### config.mk
export PLATFORM = asap7
export DESIGN_NAME = hc21_ste_busarb
export DESIGN_NICKNAME = d
export VERILOG_FILES = /design/src/rtl/hc21_ste_busarb.sv
export SDC_FILE = /design/constraint.sdc
export NUM_CORES = 1
export LEC_CHECK = 0
export ABC_AREA = 1
export BUFFER_PORTS_ARGS = -buffer_cell BUFx2_ASAP7_75t_R
export CORE_MARGIN = 1
export CORE_UTILIZATION = 49
export CORNER = TC
export CTS_CLUSTER_DIAMETER = 30
export DETAILED_ROUTE_END_ITERATION = 6
export HOLD_SLACK_MARGIN = 6.0
export PLACE_DENSITY = 0.72
export SYNTH_ARGS = -nofsm -noshare
export SYNTH_HDL_FRONTEND = slang
export SYNTH_SLANG_ARGS = --single-unit
### constraint.sdc
# times in ps, capacitances in fF
create_clock -name sysclk -period 260 [get_ports sysclk]
set_clock_uncertainty 15 [all_clocks]
set_input_delay 39 -clock sysclk [delete_from_list [all_inputs] [get_ports sysclk]]
set_output_delay 39 -clock sysclk [all_outputs]
set_load 0.5 [all_outputs]
### src/rtl/hc21_ste_busarb.sv
`default_nettype none
// +--------------------------------------------------------------------------+
// | Module      : hc21_ste_busarb                                            |
// | Description : STE bus-master arbiter and CPU bus-handover sequencer.     |
// |               Requests the bus from the on-card CPU, grants one of two   |
// |               backplane masters round-robin, hands the bus back on       |
// |               release.                                                   |
// |               Optional macro HC21_ARB_TIMEOUT_EN adds a grant watchdog,  |
// |               per-requester lockout and the bus_timeout pulse output.    |
// | Revision    : 1.0 - initial release                                      |
// +--------------------------------------------------------------------------+
module hc21_ste_busarb #(
    parameter int TIMEOUT_CYCLES = 4096,
    parameter int CNT_W          = $clog2(TIMEOUT_CYCLES)
) (
    input  logic       sysclk,
    input  logic       reset,
    input  logic [1:0] busrq_n,
    input  logic       cpu_busak_n,
    output logic       cpu_busrq_n,
    output logic [1:0] busak_n,
    output logic       grant_id,
    output logic       bus_busy
`ifdef HC21_ARB_TIMEOUT_EN
    ,
    output logic       bus_timeout
`endif
);

    localparam logic [2:0] c_st_idle     = 3'd0;
    localparam logic [2:0] c_st_req_cpu  = 3'd1;
    localparam logic [2:0] c_st_grant    = 3'd2;
    localparam logic [2:0] c_st_release  = 3'd3;
    localparam logic [2:0] c_st_wait_cpu = 3'd4;

    // Elaboration-time sanity check on the watchdog length
    if (TIMEOUT_CYCLES < 2 || CNT_W < 1) begin : g_cfg_check
        $error("hc21_ste_busarb: TIMEOUT_CYCLES must be 2 or more");
    end

    logic [1:0] r_req_meta;
    logic [1:0] r_req_s;
    logic       r_ack_s;
    logic [2:0] r_state;
    logic [2:0] w_state_nxt;
    logic       r_last_grant;
    logic       r_grant_id;
    logic       r_cpu_busrq_n;
    logic [1:0] r_busak_n;
    logic       r_bus_busy;
    logic [1:0] w_elig;
    logic       w_winner;
    logic       w_enter_grant;
    logic       w_gid_nxt;
    logic       w_cpu_busrq_n_nxt;
    logic [1:0] w_busak_n_nxt;
    logic       w_bus_busy_nxt;

    // Two-flop synchroniser for the asynchronous backplane requests, one flop for the CPU ack
    always_ff @(posedge sysclk) begin
        if (reset) begin
            r_req_meta <= 2'b00;
            r_req_s    <= 2'b00;
            r_ack_s    <= 1'b0;
        end else begin
            r_req_meta <= ~busrq_n;
            r_req_s    <= r_req_meta;
            r_ack_s    <= ~cpu_busak_n;
        end
    end

`ifdef HC21_ARB_TIMEOUT_EN
    logic [1:0]       r_lockout;
    logic [CNT_W-1:0] r_cnt;
    logic             r_bus_timeout;
    logic             w_to_hit;

    assign w_elig   = r_req_s & ~r_lockout;
    assign w_to_hit = (r_state == c_st_grant) && (r_cnt == CNT_W'(TIMEOUT_CYCLES - 1));

    // Grant watchdog: count GRANT cycles, lock out a requester that overstays until it lets go
    always_ff @(posedge sysclk) begin
        if (reset) begin
            r_cnt         <= '0;
            r_lockout     <= 2'b00;
            r_bus_timeout <= 1'b0;
        end else begin
            r_bus_timeout <= w_to_hit;
            if (w_enter_grant) begin
                r_cnt <= '0;
            end else if (r_state == c_st_grant) begin
                r_cnt <= r_cnt + 1'b1;
            end
            // Setting wins over the clear so a forced-off requester is always locked at least once
            r_lockout <= (r_lockout & r_req_s) |
                         (w_to_hit ? (r_grant_id ? 2'b10 : 2'b01) : 2'b00);
        end
    end

    assign bus_timeout = r_bus_timeout;
`else
    assign w_elig = r_req_s;
`endif

    // Next-state, winner selection and next registered output values
    always_comb begin
        w_state_nxt = r_state;
        w_winner    = 1'b0;
        if (w_elig == 2'b10) begin
            w_winner = 1'b1;
        end else if (w_elig == 2'b11) begin
            w_winner = ~r_last_grant;
        end

        case (r_state)
            c_st_idle: begin
                if (|w_elig) w_state_nxt = c_st_req_cpu;
            end
            c_st_req_cpu: begin
                if (r_ack_s) w_state_nxt = (|w_elig) ? c_st_grant : c_st_release;
            end
            c_st_grant: begin
                // A CPU ack drop here is a protocol violation and is deliberately ignored
                if (!r_req_s[r_grant_id]) w_state_nxt = c_st_release;
`ifdef HC21_ARB_TIMEOUT_EN
                if (w_to_hit) w_state_nxt = c_st_release;
`endif
            end
            c_st_release: begin
                w_state_nxt = c_st_wait_cpu;
            end
            c_st_wait_cpu: begin
                if (!r_ack_s) w_state_nxt = c_st_idle;
            end
            default: begin
                w_state_nxt = c_st_idle;
            end
        endcase

        w_enter_grant     = (r_state == c_st_req_cpu) && (w_state_nxt == c_st_grant);
        w_gid_nxt         = w_enter_grant ? w_winner : r_grant_id;
        w_cpu_busrq_n_nxt = !((w_state_nxt == c_st_req_cpu) || (w_state_nxt == c_st_grant));
        w_busak_n_nxt     = 2'b11;
        if (w_state_nxt == c_st_grant) begin
            w_busak_n_nxt = w_gid_nxt ? 2'b01 : 2'b10;
        end
        w_bus_busy_nxt    = (w_state_nxt != c_st_idle);
    end

    // State register plus output registers loaded from the next-state decode
    always_ff @(posedge sysclk) begin
        if (reset) begin
            r_state       <= c_st_idle;
            r_last_grant  <= 1'b1;
            r_grant_id    <= 1'b0;
            r_cpu_busrq_n <= 1'b1;
            r_busak_n     <= 2'b11;
            r_bus_busy    <= 1'b0;
        end else begin
            r_state       <= w_state_nxt;
            r_grant_id    <= w_gid_nxt;
            if (w_enter_grant) r_last_grant <= w_winner;
            r_cpu_busrq_n <= w_cpu_busrq_n_nxt;
            r_busak_n     <= w_busak_n_nxt;
            r_bus_busy    <= w_bus_busy_nxt;
        end
    end

    assign cpu_busrq_n = r_cpu_busrq_n;
    assign busak_n     = r_busak_n;
    assign grant_id    = r_grant_id;
    assign bus_busy    = r_bus_busy;

endmodule
`default_nettype wire

==> results of run 1 <==
==> worst max-delay path, cell delays in order, from the launching register on <==
cell                  delay, ps
DFFHQNx1_ASAP7_75t_R         80
AND2x2_ASAP7_75t_R           38
INVx1_ASAP7_75t_R            12
NOR2x1_ASAP7_75t_R           13
NOR2x1_ASAP7_75t_R           18
NAND3x1_ASAP7_75t_R          22
NOR2x1_ASAP7_75t_R           21
OAI21x1_ASAP7_75t_R          16
==> through the flow <==
stage | cell area, um2 | power (mW) | cells | setup slack (ps) | utilization
5_1_grt | 13.19 | 0.1397 | 136 | 5.417 | 0.6119
3_3_place_gp | 12.54 | 0.1067 | 127 | 11.74 | 0.5815
2_1_floorplan | 10.95 | 0.1022 | 82 | 14.23 | -
4_1_cts | 13.19 | 0.1366 | 136 | 12.76 | 0.6119
3_5_place_dp | 12.54 | 0.1069 | 127 | 11.39 | 0.5815
6_report | 13.19 | 0.1359 | 136 | 13.73 | 0.6119
==> cell type report <==
cell class,count,area share
multi-input combinational,50,0.4298
sequential,14,0.3094
timing repair buffer,19,0.1094
tap,34,0.07514
inverter,16,0.05967
clock buffer,3,0.01657
==> synthesized netlist by cell type (all sizes together) <==
| master | number | share of area |
|---|---|---|
| INV | 16 | 0.072 |
| NAND2 | 10 | 0.085 |
| OA21 | 2 | 0.019 |
| AOI21 | 6 | 0.064 |
| BUF | 2 | 0.037 |
| NOR2 | 19 | 0.18 |
| OAI21 | 7 | 0.075 |
| AND2 | 2 | 0.021 |
| NAND3 | 4 | 0.071 |
| DFFHQN | 14 | 0.37 |
==> registers in the layout, indices dropped and copies added (netlist names) <==
register,flops
r_req_s,2
grant_id,1
r_state,3
r_last_grant,1
bus_busy,1
busak_n,2
cpu_busrq_n,1
r_req_meta,2
r_ack_s,1
==> layer usage <==
layer,global-route usage,vias to the layer above,part of all wire
M7,0,-,0
M3,0.09524,29,0.52
M1,-,286,-
M2,0.08370,311,0.37
M4,0.02332,4,0.085
M6,0,0,0
M5,0.01990,0,0.021
==> worst min-delay path by stage <==
stage / start / end / slack [ps]
final: reset / grant_id / 11
after global routing: reset / grant_id / 11
after CTS: reset / grant_id / 11
after detailed placement: r_req_meta[0] / r_req_s[0] / 35
after global placement: r_req_meta[1] / r_req_s[1] / 34
after floorplan: cpu_busak_n / r_ack_s / 21
==> repair_timing <==
item | CTS | global route
hold endpoints to repair | 3 | 0
gates resized for setup | 0 | 0
hold buffers | 6 | 0
==> report_power, final <==
| part | switching [mW] | total [mW] | internal, mW |
|---|---|---|---|
| Clock | 0.0185 | 0.0304 | 0.0120 |
| Sequential | 0.00364 | 0.0723 | 0.0687 |
| Combinational | 0.0198 | 0.0331 | 0.0133 |
| Total | 0.0419 | 0.136 | 0.0939 |
==> cell families after synthesis <==
kind of cell / count (synthesis) / share of synthesized area
flops: 14 / 0.3728
buf+inv: 18 / 0.1092
compound gates: 15 / 0.1571
simple gates: 35 / 0.3609
==> results_tabular.tex, run 1 <==
\begin{tabular}{lr}
\hline
Metric & Value \\
\hline
\multicolumn{2}{l}{\textbf{STA}} \\
Unrepaired setup endpoints after global routing & no \\
Worst slew slack as a fraction of its limit & 0.7878 \\
Fin. max-slew vios & 0 \\
Accumulated negative setup slack & 0 ps \\
Finish-stage setup viols & 0 \\
Final hold violation count & 0 \\
Part of the cycle the worst path needs & 0.9472 \\
Clock period minus final worst setup slack & 246.3 ps \\
Worst slack on hold paths & between 10 and 15 ps \\
Max frequency & between 4 and 5 GHz \\
Measured slew at the worst slew-check pin & about 68 ps \\
\multicolumn{2}{l}{\textbf{Worst setup path}} \\
Endpoint kind of the worst setup timing path & flip-flop \\
Register-to-Register Path Depth & 7 \\
Beginning of the critical path & r\_state[1] \\
CP Launch Type & flip-flop \\
Setup Crit Path Kind & reg -> reg \\
Maximum fanout encountered on the critical timing path & 4 \\
Crit Reg-Reg Startpoint & r\_state[1] \\
Critical Path Sink & r\_last\_grant \\
Setup slack, reg-to-reg & 14 ps \\
Reg-to-reg endpoint & r\_last\_grant \\
Data arrival time at the worst-slack endpoint & about 260 ps \\
WP data required & between 200 and 300 ps \\
\multicolumn{2}{l}{\textbf{Yosys}} \\
Synthesized net count & between 80 and 90 \\
Count of distinct cell types in the synthesized netlist & 18 \\
Count of yosys warnings during synthesis & 1 \\
Per-instance average area after synthesis & 0.1335 um2 \\
Synth Cell Area & roughly 11 um2 \\
Synthesized netlist cell count & slightly above 80 \\
Post-synthesis sequential area ratio & 0.3728 \\
Number of synthesized register bits & 14 \\
\multicolumn{2}{l}{\textbf{Final layout}} \\
Antenna diode count & 0 \\
Commonest non-fill, non-tap cell in the layout & BUFx2\_ASAP7\_75t\_R \\
Sequential cell area & 4.082 um2 \\
Most frequent cells in the layout & 18 x BUFx2\_ASAP7\_75t\_R, 14 x DFFHQNx1\_ASAP7\_75t\_R, 13 x INVx1\_ASAP7\_75t\_R, 13 x NOR2x1\_ASAP7\_75t\_R, 9 x NAND2x1\_ASAP7\_75t\_R \\
Area added between synthesis and finish & 20.50\% \\
Final net count & between 100 and 150 \\
Share of cells above drive strength 1 & 0.3627 \\
Footprint of the multi-input gates & 5.672 um2 \\
Number of filler cells placed in the layout & between 100 and 150 \\
\multicolumn{2}{l}{\textbf{Placed design}} \\
Final RePlAce weighted congestion & just under 0.5 \\
Placed wire-length estimate after detailed placement & around 120 um \\
Number of port buffers & 9 \\
\multicolumn{2}{l}{\textbf{Floorplanning}} \\
Die Span Y & around 6.7 um \\
FP Rows & 17 \\
X dimension of the die & just under 7 um \\
Placeable core region & about 22 um2 \\
Count of boundary I/O pins & 10 \\
Initial cell density of the core & 0.5078 \\
Floorplan die area & roughly 45 um2 \\
\multicolumn{2}{l}{\textbf{Power}} \\
Cell area power density & slightly above 10000 nW/um2 \\
Leakage power summed over all cells & about 11 nW \\
Peak supply drop & around 3.2 mV \\
\multicolumn{2}{l}{\textbf{Route}} \\
Routed length on M4 & 12 um \\
Number of iterations in the first detailed-routing pass & 3 \\
Wl on M2 & around 52 um \\
Total length of routed wires & approximately 140 um \\
Count of unresolved DRC violations after routing & 0 \\
Detailed-route via count & 630 \\
Routed M3 length & roughly 74 um \\
Vias/cell & between 4 and 5 \\
Wire length per cell after detailed routing & 1.044 um \\
DRT antenna net count & 0 \\
Number of violations reported at the end of detailed-routing iteration 0 & 13 \\
\multicolumn{2}{l}{\textbf{Hold path}} \\
Hold Crit Class & in -> reg \\
WHS Path Cells & 2 \\
\multicolumn{2}{l}{\textbf{Status}} \\
Run status & complete, no violations \\
\multicolumn{2}{l}{\textbf{Clock network}} \\
Setup fix buffers added after clock tree synthesis & 0 \\
Clock Tree Buf Depth & 2 \\
H-tree depth reported by CTS & 1 \\
Inserted Clock Buffers & 3 \\
Clock tree root buffer cell & BUFx2\_ASAP7\_75t\_R \\
TritonCTS clock tree & done \\
CTS Sinks & 14 \\
Worst-path clk slew & between 20 and 25 ps \\
Insertion delay of the later-clocked pin in the worst-skew pair & 41 ps \\
\multicolumn{2}{l}{\textbf{Global routing}} \\
Wire length of the first global-routing pass & between 200 and 250 um \\
Total congestion overflow after global routing & 0 \\
Largest net degree at the start of global routing & 11 \\
Global routing usage summed across all routing layers & 0.04552 \\
Vias in the first global route & roughly 630 \\
\multicolumn{2}{l}{\textbf{Job}} \\
Max-cap violations & 0 \\
\hline
\end{tabular}
Note: power is estimated with default switching activity, not from simulation.
==> run 2, diff against run 1 <==
==> constraint.sdc (replaced) <==
# times in ps, capacitances in fF
create_clock -name sysclk -period 230 [get_ports sysclk]
set_clock_uncertainty 15 [all_clocks]
set_input_delay 34.5 -clock sysclk [delete_from_list [all_inputs] [get_ports sysclk]]
set_output_delay 34.5 -clock sysclk [all_outputs]
set_load 0.5 [all_outputs]
==> run 2 against run 1 <==
Compared with the run above:
- the flow now finishes with violations (negative setup slack)
- cell area rose by 8.6%
- maximum frequency grew 4.8%
- combinational power rose by 32%
- critical path depth is the same
- core utilization rose by 5.3 points
- sequential share of layout area shrank 2.1 points
- clock power grew 46%
- power rose by 25%
- sequential cell count unchanged
- count of clock-buffer cells in the layout up 1
- wire length grew 7.7%
- sequential power is 13% higher
- critical endpoint is now cpu_busrq_n
==> results_tabular.tex, run 2 (synthesized netlist as in run 1, its figures left out) <==
\begin{tabular}{lr}
\hline
Metric & Value \\
\hline
\multicolumn{2}{l}{\textbf{Final layout}} \\
Number of filler cells placed in the layout & about 130 \\
Share of cells above drive strength 1 & 0.4727 \\
Max reg flops & 3 \\
Area added between synthesis and finish & 30.89\% \\
Footprint of the multi-input gates & around 5.8 um2 \\
Fraction of the core area covered by cells at the end of the flow & 0.6646 \\
Top register by number of flip-flops & r\_state \\
Post-route design area & 14.33 um2 \\
Antenna diode count & 0 \\
Commonest non-fill, non-tap cell in the layout & BUFx2\_ASAP7\_75t\_R \\
Most frequent cells in the layout & 19 x BUFx2\_ASAP7\_75t\_R, 13 x NOR2x1\_ASAP7\_75t\_R, 11 x INVx1\_ASAP7\_75t\_R, 11 x DFFHQNx1\_ASAP7\_75t\_R \\
Final net count & around 120 \\
Sequential cell area & slightly above 4 um2 \\
\multicolumn{2}{l}{\textbf{Placed design}} \\
Placed wire-length estimate after detailed placement & 126.2 um \\
Final RePlAce weighted congestion & between 0.4 and 0.5 \\
Number of port buffers & 9 \\
DP Area & 13.15 um2 \\
\multicolumn{2}{l}{\textbf{Worst setup path}} \\
Endpoint kind of the worst setup timing path & flip-flop \\
Maximum fanout encountered on the critical timing path & 4 \\
Setup Crit Path Kind & reg -> reg \\
Data arrival time at the worst-slack endpoint & about 250 ps \\
CP Launch Type & flip-flop \\
WP data required & around 250 ps \\
\multicolumn{2}{l}{\textbf{STA}} \\
Measured slew at the worst slew-check pin & 63.53 ps \\
Clock period minus final worst setup slack & between 200 and 250 ps \\
Final hold violation count & 0 \\
Accumulated negative setup slack & -12.22 ps \\
Fin. max-slew vios & 0 \\
Unrepaired setup endpoints after global routing & yes \\
Part of the cycle the worst path needs & 1.021 \\
Worst slew slack as a fraction of its limit & 0.8015 \\
Finish-stage setup viols & 4 \\
Final worst slack & -4.936 ps \\
Max frequency & about 4.3 GHz \\
\multicolumn{2}{l}{\textbf{Clock network}} \\
Insertion delay of the later-clocked pin in the worst-skew pair & about 42 ps \\
Worst-path clk slew & between 20 and 25 ps \\
CTS Sinks & 14 \\
H-tree depth reported by CTS & 1 \\
Clock tree root buffer cell & BUFx2\_ASAP7\_75t\_R \\
Clock Tree Buf Depth & 2 \\
TritonCTS clock tree & done \\
Setup fix buffers added after clock tree synthesis & 0 \\
Inserted Clock Buffers & 3 \\
\multicolumn{2}{l}{\textbf{Power}} \\
Cell area power density & roughly 12000 nW/um2 \\
Fraction of power consumed by combinational cells & 0.256 \\
Overall power of the completed layout & roughly 0.17 mW \\
Fraction of power spent switching nets & 0.3012 \\
Portion of total power attributed to sequential cells & 0.482 \\
Switching component of the power & between 0.05 and 0.06 mW \\
Clock Power Share & 0.262 \\
Leakage power summed over all cells & between 10 and 15 nW \\
Peak supply drop & approximately 3.4 mV \\
Internal power & 0.1187 mW \\
\multicolumn{2}{l}{\textbf{Route}} \\
Routed length on M4 & approximately 13 um \\
Total length of routed wires & 153 um \\
Routed M3 length & around 80 um \\
Detailed-route via count & approximately 650 \\
Wire length per cell after detailed routing & 1.063 um \\
Vias/cell & approximately 4.5 \\
DRT antenna net count & 0 \\
Number of iterations in the first detailed-routing pass & 4 \\
Number of violations reported at the end of detailed-routing iteration 0 & 7 \\
Count of unresolved DRC violations after routing & 0 \\
Wl on M2 & roughly 54 um \\
\multicolumn{2}{l}{\textbf{Global routing}} \\
Wire length of the first global-routing pass & approximately 290 um \\
Largest net degree at the start of global routing & 11 \\
Global routing usage summed across all routing layers & 0.05246 \\
Vias in the first global route & 736 \\
Total congestion overflow after global routing & 0 \\
\multicolumn{2}{l}{\textbf{Floorplanning}} \\
Placeable core region & approximately 22 um2 \\
Floorplan die area & 45.25 um2 \\
Die Span Y & approximately 6.7 um \\
X dimension of the die & $\sim$6.7 um \\
Initial cell density of the core & 0.5078 \\
Count of boundary I/O pins & 10 \\
FP Rows & 17 \\
\multicolumn{2}{l}{\textbf{Status}} \\
Run status & finished with violations \\
Violated checks & negative setup slack \\
\multicolumn{2}{l}{\textbf{Job}} \\
Max-cap violations & 0 \\
\multicolumn{2}{l}{\textbf{Hold path}} \\
Hold Crit Class & in -> reg \\
\hline
\end{tabular}
==> run 2: changes by cell type in the layout (fill, tap and decap cells not counted) <==
cell	previous run	this run
DFFHQNx2_ASAP7_75t_R	0	3
BUFx4f_ASAP7_75t_R	0	1
INVx2_ASAP7_75t_R	1	3
NAND2x2_ASAP7_75t_R	1	3
DFFHQNx1_ASAP7_75t_R	14	11
AND2x2_ASAP7_75t_R	1	0
BUFx6f_ASAP7_75t_R	0	3
INVx1_ASAP7_75t_R	13	11
BUFx3_ASAP7_75t_R	4	7
AND2x4_ASAP7_75t_R	1	2
BUFx2_ASAP7_75t_R	18	19
NAND2x1_ASAP7_75t_R	9	7
==> run 2: power by group through the flow <==
stage	registers [mW]	clock network, mW	logic [mW]
5_1_grt	0.0823	0.0476	0.0458
3_3_place_gp	0.0847	0	0.0394
3_5_place_dp	0.0848	0	0.0395
6_report	0.0819	0.0444	0.0436
2_1_floorplan	0.0847	0	0.0308
4_1_cts	0.0819	0.0453	0.0430
==> run 2: layout make-up <==
cell class	count	area share
sequential	14	0.2879
tap	34	0.06918
clock buffer	4	0.02340
timing repair buffer	26	0.1546
inverter	16	0.05697
multi-input combinational	50	0.4079
==> run 2: path summary, 6_finish.rpt <==
path / cells past startpoint / slack, ps / startpoint / endpoint
worst max-delay path: 7 / -5 / r_state[2] / cpu_busrq_n
worst min register to register: 1 / 35 / r_req_meta[1] / r_req_s[1]
worst min-delay path: 4 / 17 / busrq_n[0] / r_req_meta[0]
worst max register to register: 7 / -5 / r_state[2] / cpu_busrq_n
==> run 2: worst max-delay path, cell delays in order (launching register included) <==
cell and delay [ps]:
DFFHQNx2_ASAP7_75t_R 76, BUFx6f_ASAP7_75t_R 29, NAND3x2_ASAP7_75t_R 16, NOR2x2_ASAP7_75t_R 21, NOR2x2_ASAP7_75t_R 18, NOR2x2_ASAP7_75t_R 12, AND2x4_ASAP7_75t_R 25, AOI21x1_ASAP7_75t_R 12
==> run 2: per-stage QoR <==
stage                     instances  setup slack, ps  hold slack, ps
after floorplan                  82           -3.357           16.91
after global routing            144           -12.51           13.96
final                           144           -4.936           17.41
after global placement          133           -10.94           33.66
after CTS                       144           -6.050           14.16
after detailed placement        133           -12.11           33.74
==> run 2: layer usage <==
metal  global-route usage  share of wire  vias to the layer above
M2                0.09186           0.35                      319
M5                0.01891          0.026                        0
M7                      0              0                        -
M4                0.02915          0.085                        7
M1                      -              -                      301
M6                      0              0                        0
M3                 0.1150           0.52                       21
==> run 2: timing repair <==
action,4_1_cts,5_1_grt
setup endpoints to repair,6,7
hold endpoints to repair,4,0
gates cloned,0,0
hold buffers,7,0
pin swaps,3,3
gates resized for setup,5,4
==> run 3, diff against run 2 <==
--- a/config.mk
+++ b/config.mk
@@ -8,12 +8,12 @@
 export ABC_AREA = 1
 export BUFFER_PORTS_ARGS = -buffer_cell BUFx2_ASAP7_75t_R
 export CORE_MARGIN = 1
-export CORE_UTILIZATION = 49
+export CORE_UTILIZATION = 55
 export CORNER = TC
 export CTS_CLUSTER_DIAMETER = 30
 export DETAILED_ROUTE_END_ITERATION = 6
 export HOLD_SLACK_MARGIN = 6.0
-export PLACE_DENSITY = 0.72
+export PLACE_DENSITY = 0.78
 export SYNTH_ARGS = -nofsm -noshare
 export SYNTH_HDL_FRONTEND = slang
 export SYNTH_SLANG_ARGS = --single-unit
==> run 3 against run 2 <==
Compared with the run above:
- the run still ends with negative setup slack unresolved
- combinational power increased by 2%
- power increased by 0.69%
- via count increased by 8.8%
- setup slack got worse by 2.0 ps
- global-route usage increased by 0.26 points
- critical path depth unchanged
- core utilization increased by 9.0 points
- critical endpoint is now busak_n[0]
==> results_tabular.tex, run 3 (synthesized netlist as in run 1, its figures left out) <==
\begin{tabular}{lr}
\hline
Metric & Value \\
\hline
\multicolumn{2}{l}{\textbf{STA}} \\
Final worst slack & -6.925 ps \\
Finish-stage setup viols & 7 \\
Worst slew slack as a fraction of its limit & 0.8006 \\
Clock period minus final worst setup slack & 236.9 ps \\
Final hold violation count & 0 \\
Unrepaired setup endpoints after global routing & yes \\
Measured slew at the worst slew-check pin & between 60 and 70 ps \\
Part of the cycle the worst path needs & 1.030 \\
Fin. max-slew vios & 0 \\
Max frequency & $\sim$4.2 GHz \\
Accumulated negative setup slack & -37.17 ps \\
\multicolumn{2}{l}{\textbf{Final layout}} \\
Antenna diode count & 0 \\
Area added between synthesis and finish & 31.82\% \\
Fraction of the core area covered by cells at the end of the flow & 0.7546 \\
Share of cells above drive strength 1 & 0.4737 \\
Most frequent cells in the layout & 21 x BUFx2\_ASAP7\_75t\_R, 13 x NOR2x1\_ASAP7\_75t\_R, 12 x DFFHQNx1\_ASAP7\_75t\_R, 11 x INVx1\_ASAP7\_75t\_R, 10 x BUFx3\_ASAP7\_75t\_R \\
Final net count & 120 \\
Max reg flops & 3 \\
Top register by number of flip-flops & r\_state \\
Commonest non-fill, non-tap cell in the layout & BUFx2\_ASAP7\_75t\_R \\
\multicolumn{2}{l}{\textbf{Clock network}} \\
Worst-path clk slew & around 26 ps \\
TritonCTS clock tree & done \\
Inserted Clock Buffers & 3 \\
Clock tree root buffer cell & BUFx2\_ASAP7\_75t\_R \\
CTS Sinks & 14 \\
H-tree depth reported by CTS & 1 \\
Insertion delay of the later-clocked pin in the worst-skew pair & about 43 ps \\
Clock Tree Buf Depth & 2 \\
\multicolumn{2}{l}{\textbf{Route}} \\
Number of iterations in the first detailed-routing pass & 2 \\
Wire length per cell after detailed routing & about 1.1 um \\
Number of violations reported at the end of detailed-routing iteration 0 & 6 \\
Total length of routed wires & between 150 and 200 um \\
Count of unresolved DRC violations after routing & 0 \\
Vias/cell & between 4 and 5 \\
Detailed-route via count & between 700 and 800 \\
DRT antenna net count & 0 \\
\multicolumn{2}{l}{\textbf{Global routing}} \\
Largest net degree at the start of global routing & 11 \\
Global routing usage summed across all routing layers & 0.05505 \\
Total congestion overflow after global routing & 0 \\
Vias in the first global route & around 690 \\
Wire length of the first global-routing pass & between 200 and 300 um \\
\multicolumn{2}{l}{\textbf{Hold path}} \\
Hold Crit Class & in -> reg \\
\multicolumn{2}{l}{\textbf{Worst setup path}} \\
Data arrival time at the worst-slack endpoint & 253 ps \\
Endpoint kind of the worst setup timing path & flip-flop \\
Setup Crit Path Kind & reg -> reg \\
CP Launch Type & flip-flop \\
Maximum fanout encountered on the critical timing path & 4 \\
WP data required & 246 ps \\
\multicolumn{2}{l}{\textbf{Status}} \\
Violated checks & negative setup slack \\
Run status & finished with violations \\
\multicolumn{2}{l}{\textbf{Floorplanning}} \\
Die Span Y & $\sim$6.5 um \\
Placeable core region & about 19 um2 \\
FP Rows & 16 \\
X dimension of the die & 6.461 um \\
Initial cell density of the core & 0.5724 \\
Count of boundary I/O pins & 10 \\
Floorplan die area & 41.74 um2 \\
\multicolumn{2}{l}{\textbf{Power}} \\
Leakage power summed over all cells & roughly 14 nW \\
Peak supply drop & $\sim$3.8 mV \\
Cell area power density & 11860 nW/um2 \\
\multicolumn{2}{l}{\textbf{Placed design}} \\
Placed wire-length estimate after detailed placement & 123.3 um \\
Minimum setup slack after placement & -10.54 ps \\
Final RePlAce weighted congestion & roughly 0.49 \\
Number of port buffers & 9 \\
\multicolumn{2}{l}{\textbf{Job}} \\
Max-cap violations & 0 \\
\hline
\end{tabular}
[run 3: cell types whose count changed in the layout (fill, tap and decap cells not counted), moves of 2 or more]
cell               previous run  this run
BUFx3_ASAP7_75t_R             7        10
BUFx2_ASAP7_75t_R            19        21
INVx2_ASAP7_75t_R             3         1
INVx3_ASAP7_75t_R             1         3
[run 3: critical path: stages (launching register included)]
cell                  delay [ps]
DFFHQNx2_ASAP7_75t_R          77
AND2x2_ASAP7_75t_R            33
INVx1_ASAP7_75t_R             11
NOR2x1_ASAP7_75t_R            13
NOR2x1_ASAP7_75t_R            18
NAND3x1_ASAP7_75t_R           22
NOR2x1_ASAP7_75t_R            20
OAI21x1_ASAP7_75t_R           14
[run 3: layout make-up]
class                           instances  area (um2)
Clock buffer                            4      0.3353
Sequential cell                        14       4.112
Inverter                               16      0.8456
Fill cell                              94       4.695
Timing Repair Buffer                   30       2.479
Multi-Input combinational cell         50       5.730
Tap cell                               32      0.9331
[run 3: power breakdown]
group | switching [mW] | internal [mW] | leakage, nW
sequential | 0.00404 | 0.0778 | 3.21
combinational | 0.0241 | 0.0202 | 10.2
clock | 0.0238 | 0.0213 | 0.341
[run 3: through the flow]
stage / instances / hold slack [ps] / cell area (um2) / total power [mW]
after floorplan: 82 / 16.91 / 10.95 / 0.1154
after CTS: 144 / 13.58 / 14.22 / 0.1709
after detailed placement: 130 / 33.79 / 13.01 / 0.1245
final: 146 / 15.34 / 14.43 / 0.1711
after global placement: 130 / 33.53 / 13.01 / 0.1243
after global routing: 146 / 12.91 / 14.43 / 0.1770
[run 3: routing by layer]
metal	wire length (um)	vias to the layer above	part of all wire	global-route usage
M6	0	0	0	0
M4	8	9	0.050	0.02000
M1	-	309	-	-
M2	61	365	0.38	0.1038
M7	0	-	0	0
M3	82	22	0.51	0.1064
M5	9	0	0.056	0.04201
[run 3: what timing repair did]
item,4_1_cts,5_1_grt
setup buffers,1,2
hold endpoints to repair,4,0
pin swaps,3,7
endpoints found under the setup margin,6,8
resized for setup,4,3
hold buffers,9,0
[run 3: final timing paths]
| kind | start | endpoint | slack (ps) | cells past startpoint |
|---|---|---|---|---|
| worst max-delay path | r_state[1] | busak_n[0] | -7 | 7 |
| worst min register to register | r_req_meta[0] | r_req_s[0] | 33 | 1 |
| worst max register to register | r_state[1] | busak_n[0] | -7 | 7 |
| worst min-delay path | busrq_n[0] | r_req_meta[0] | 15 | 4 |
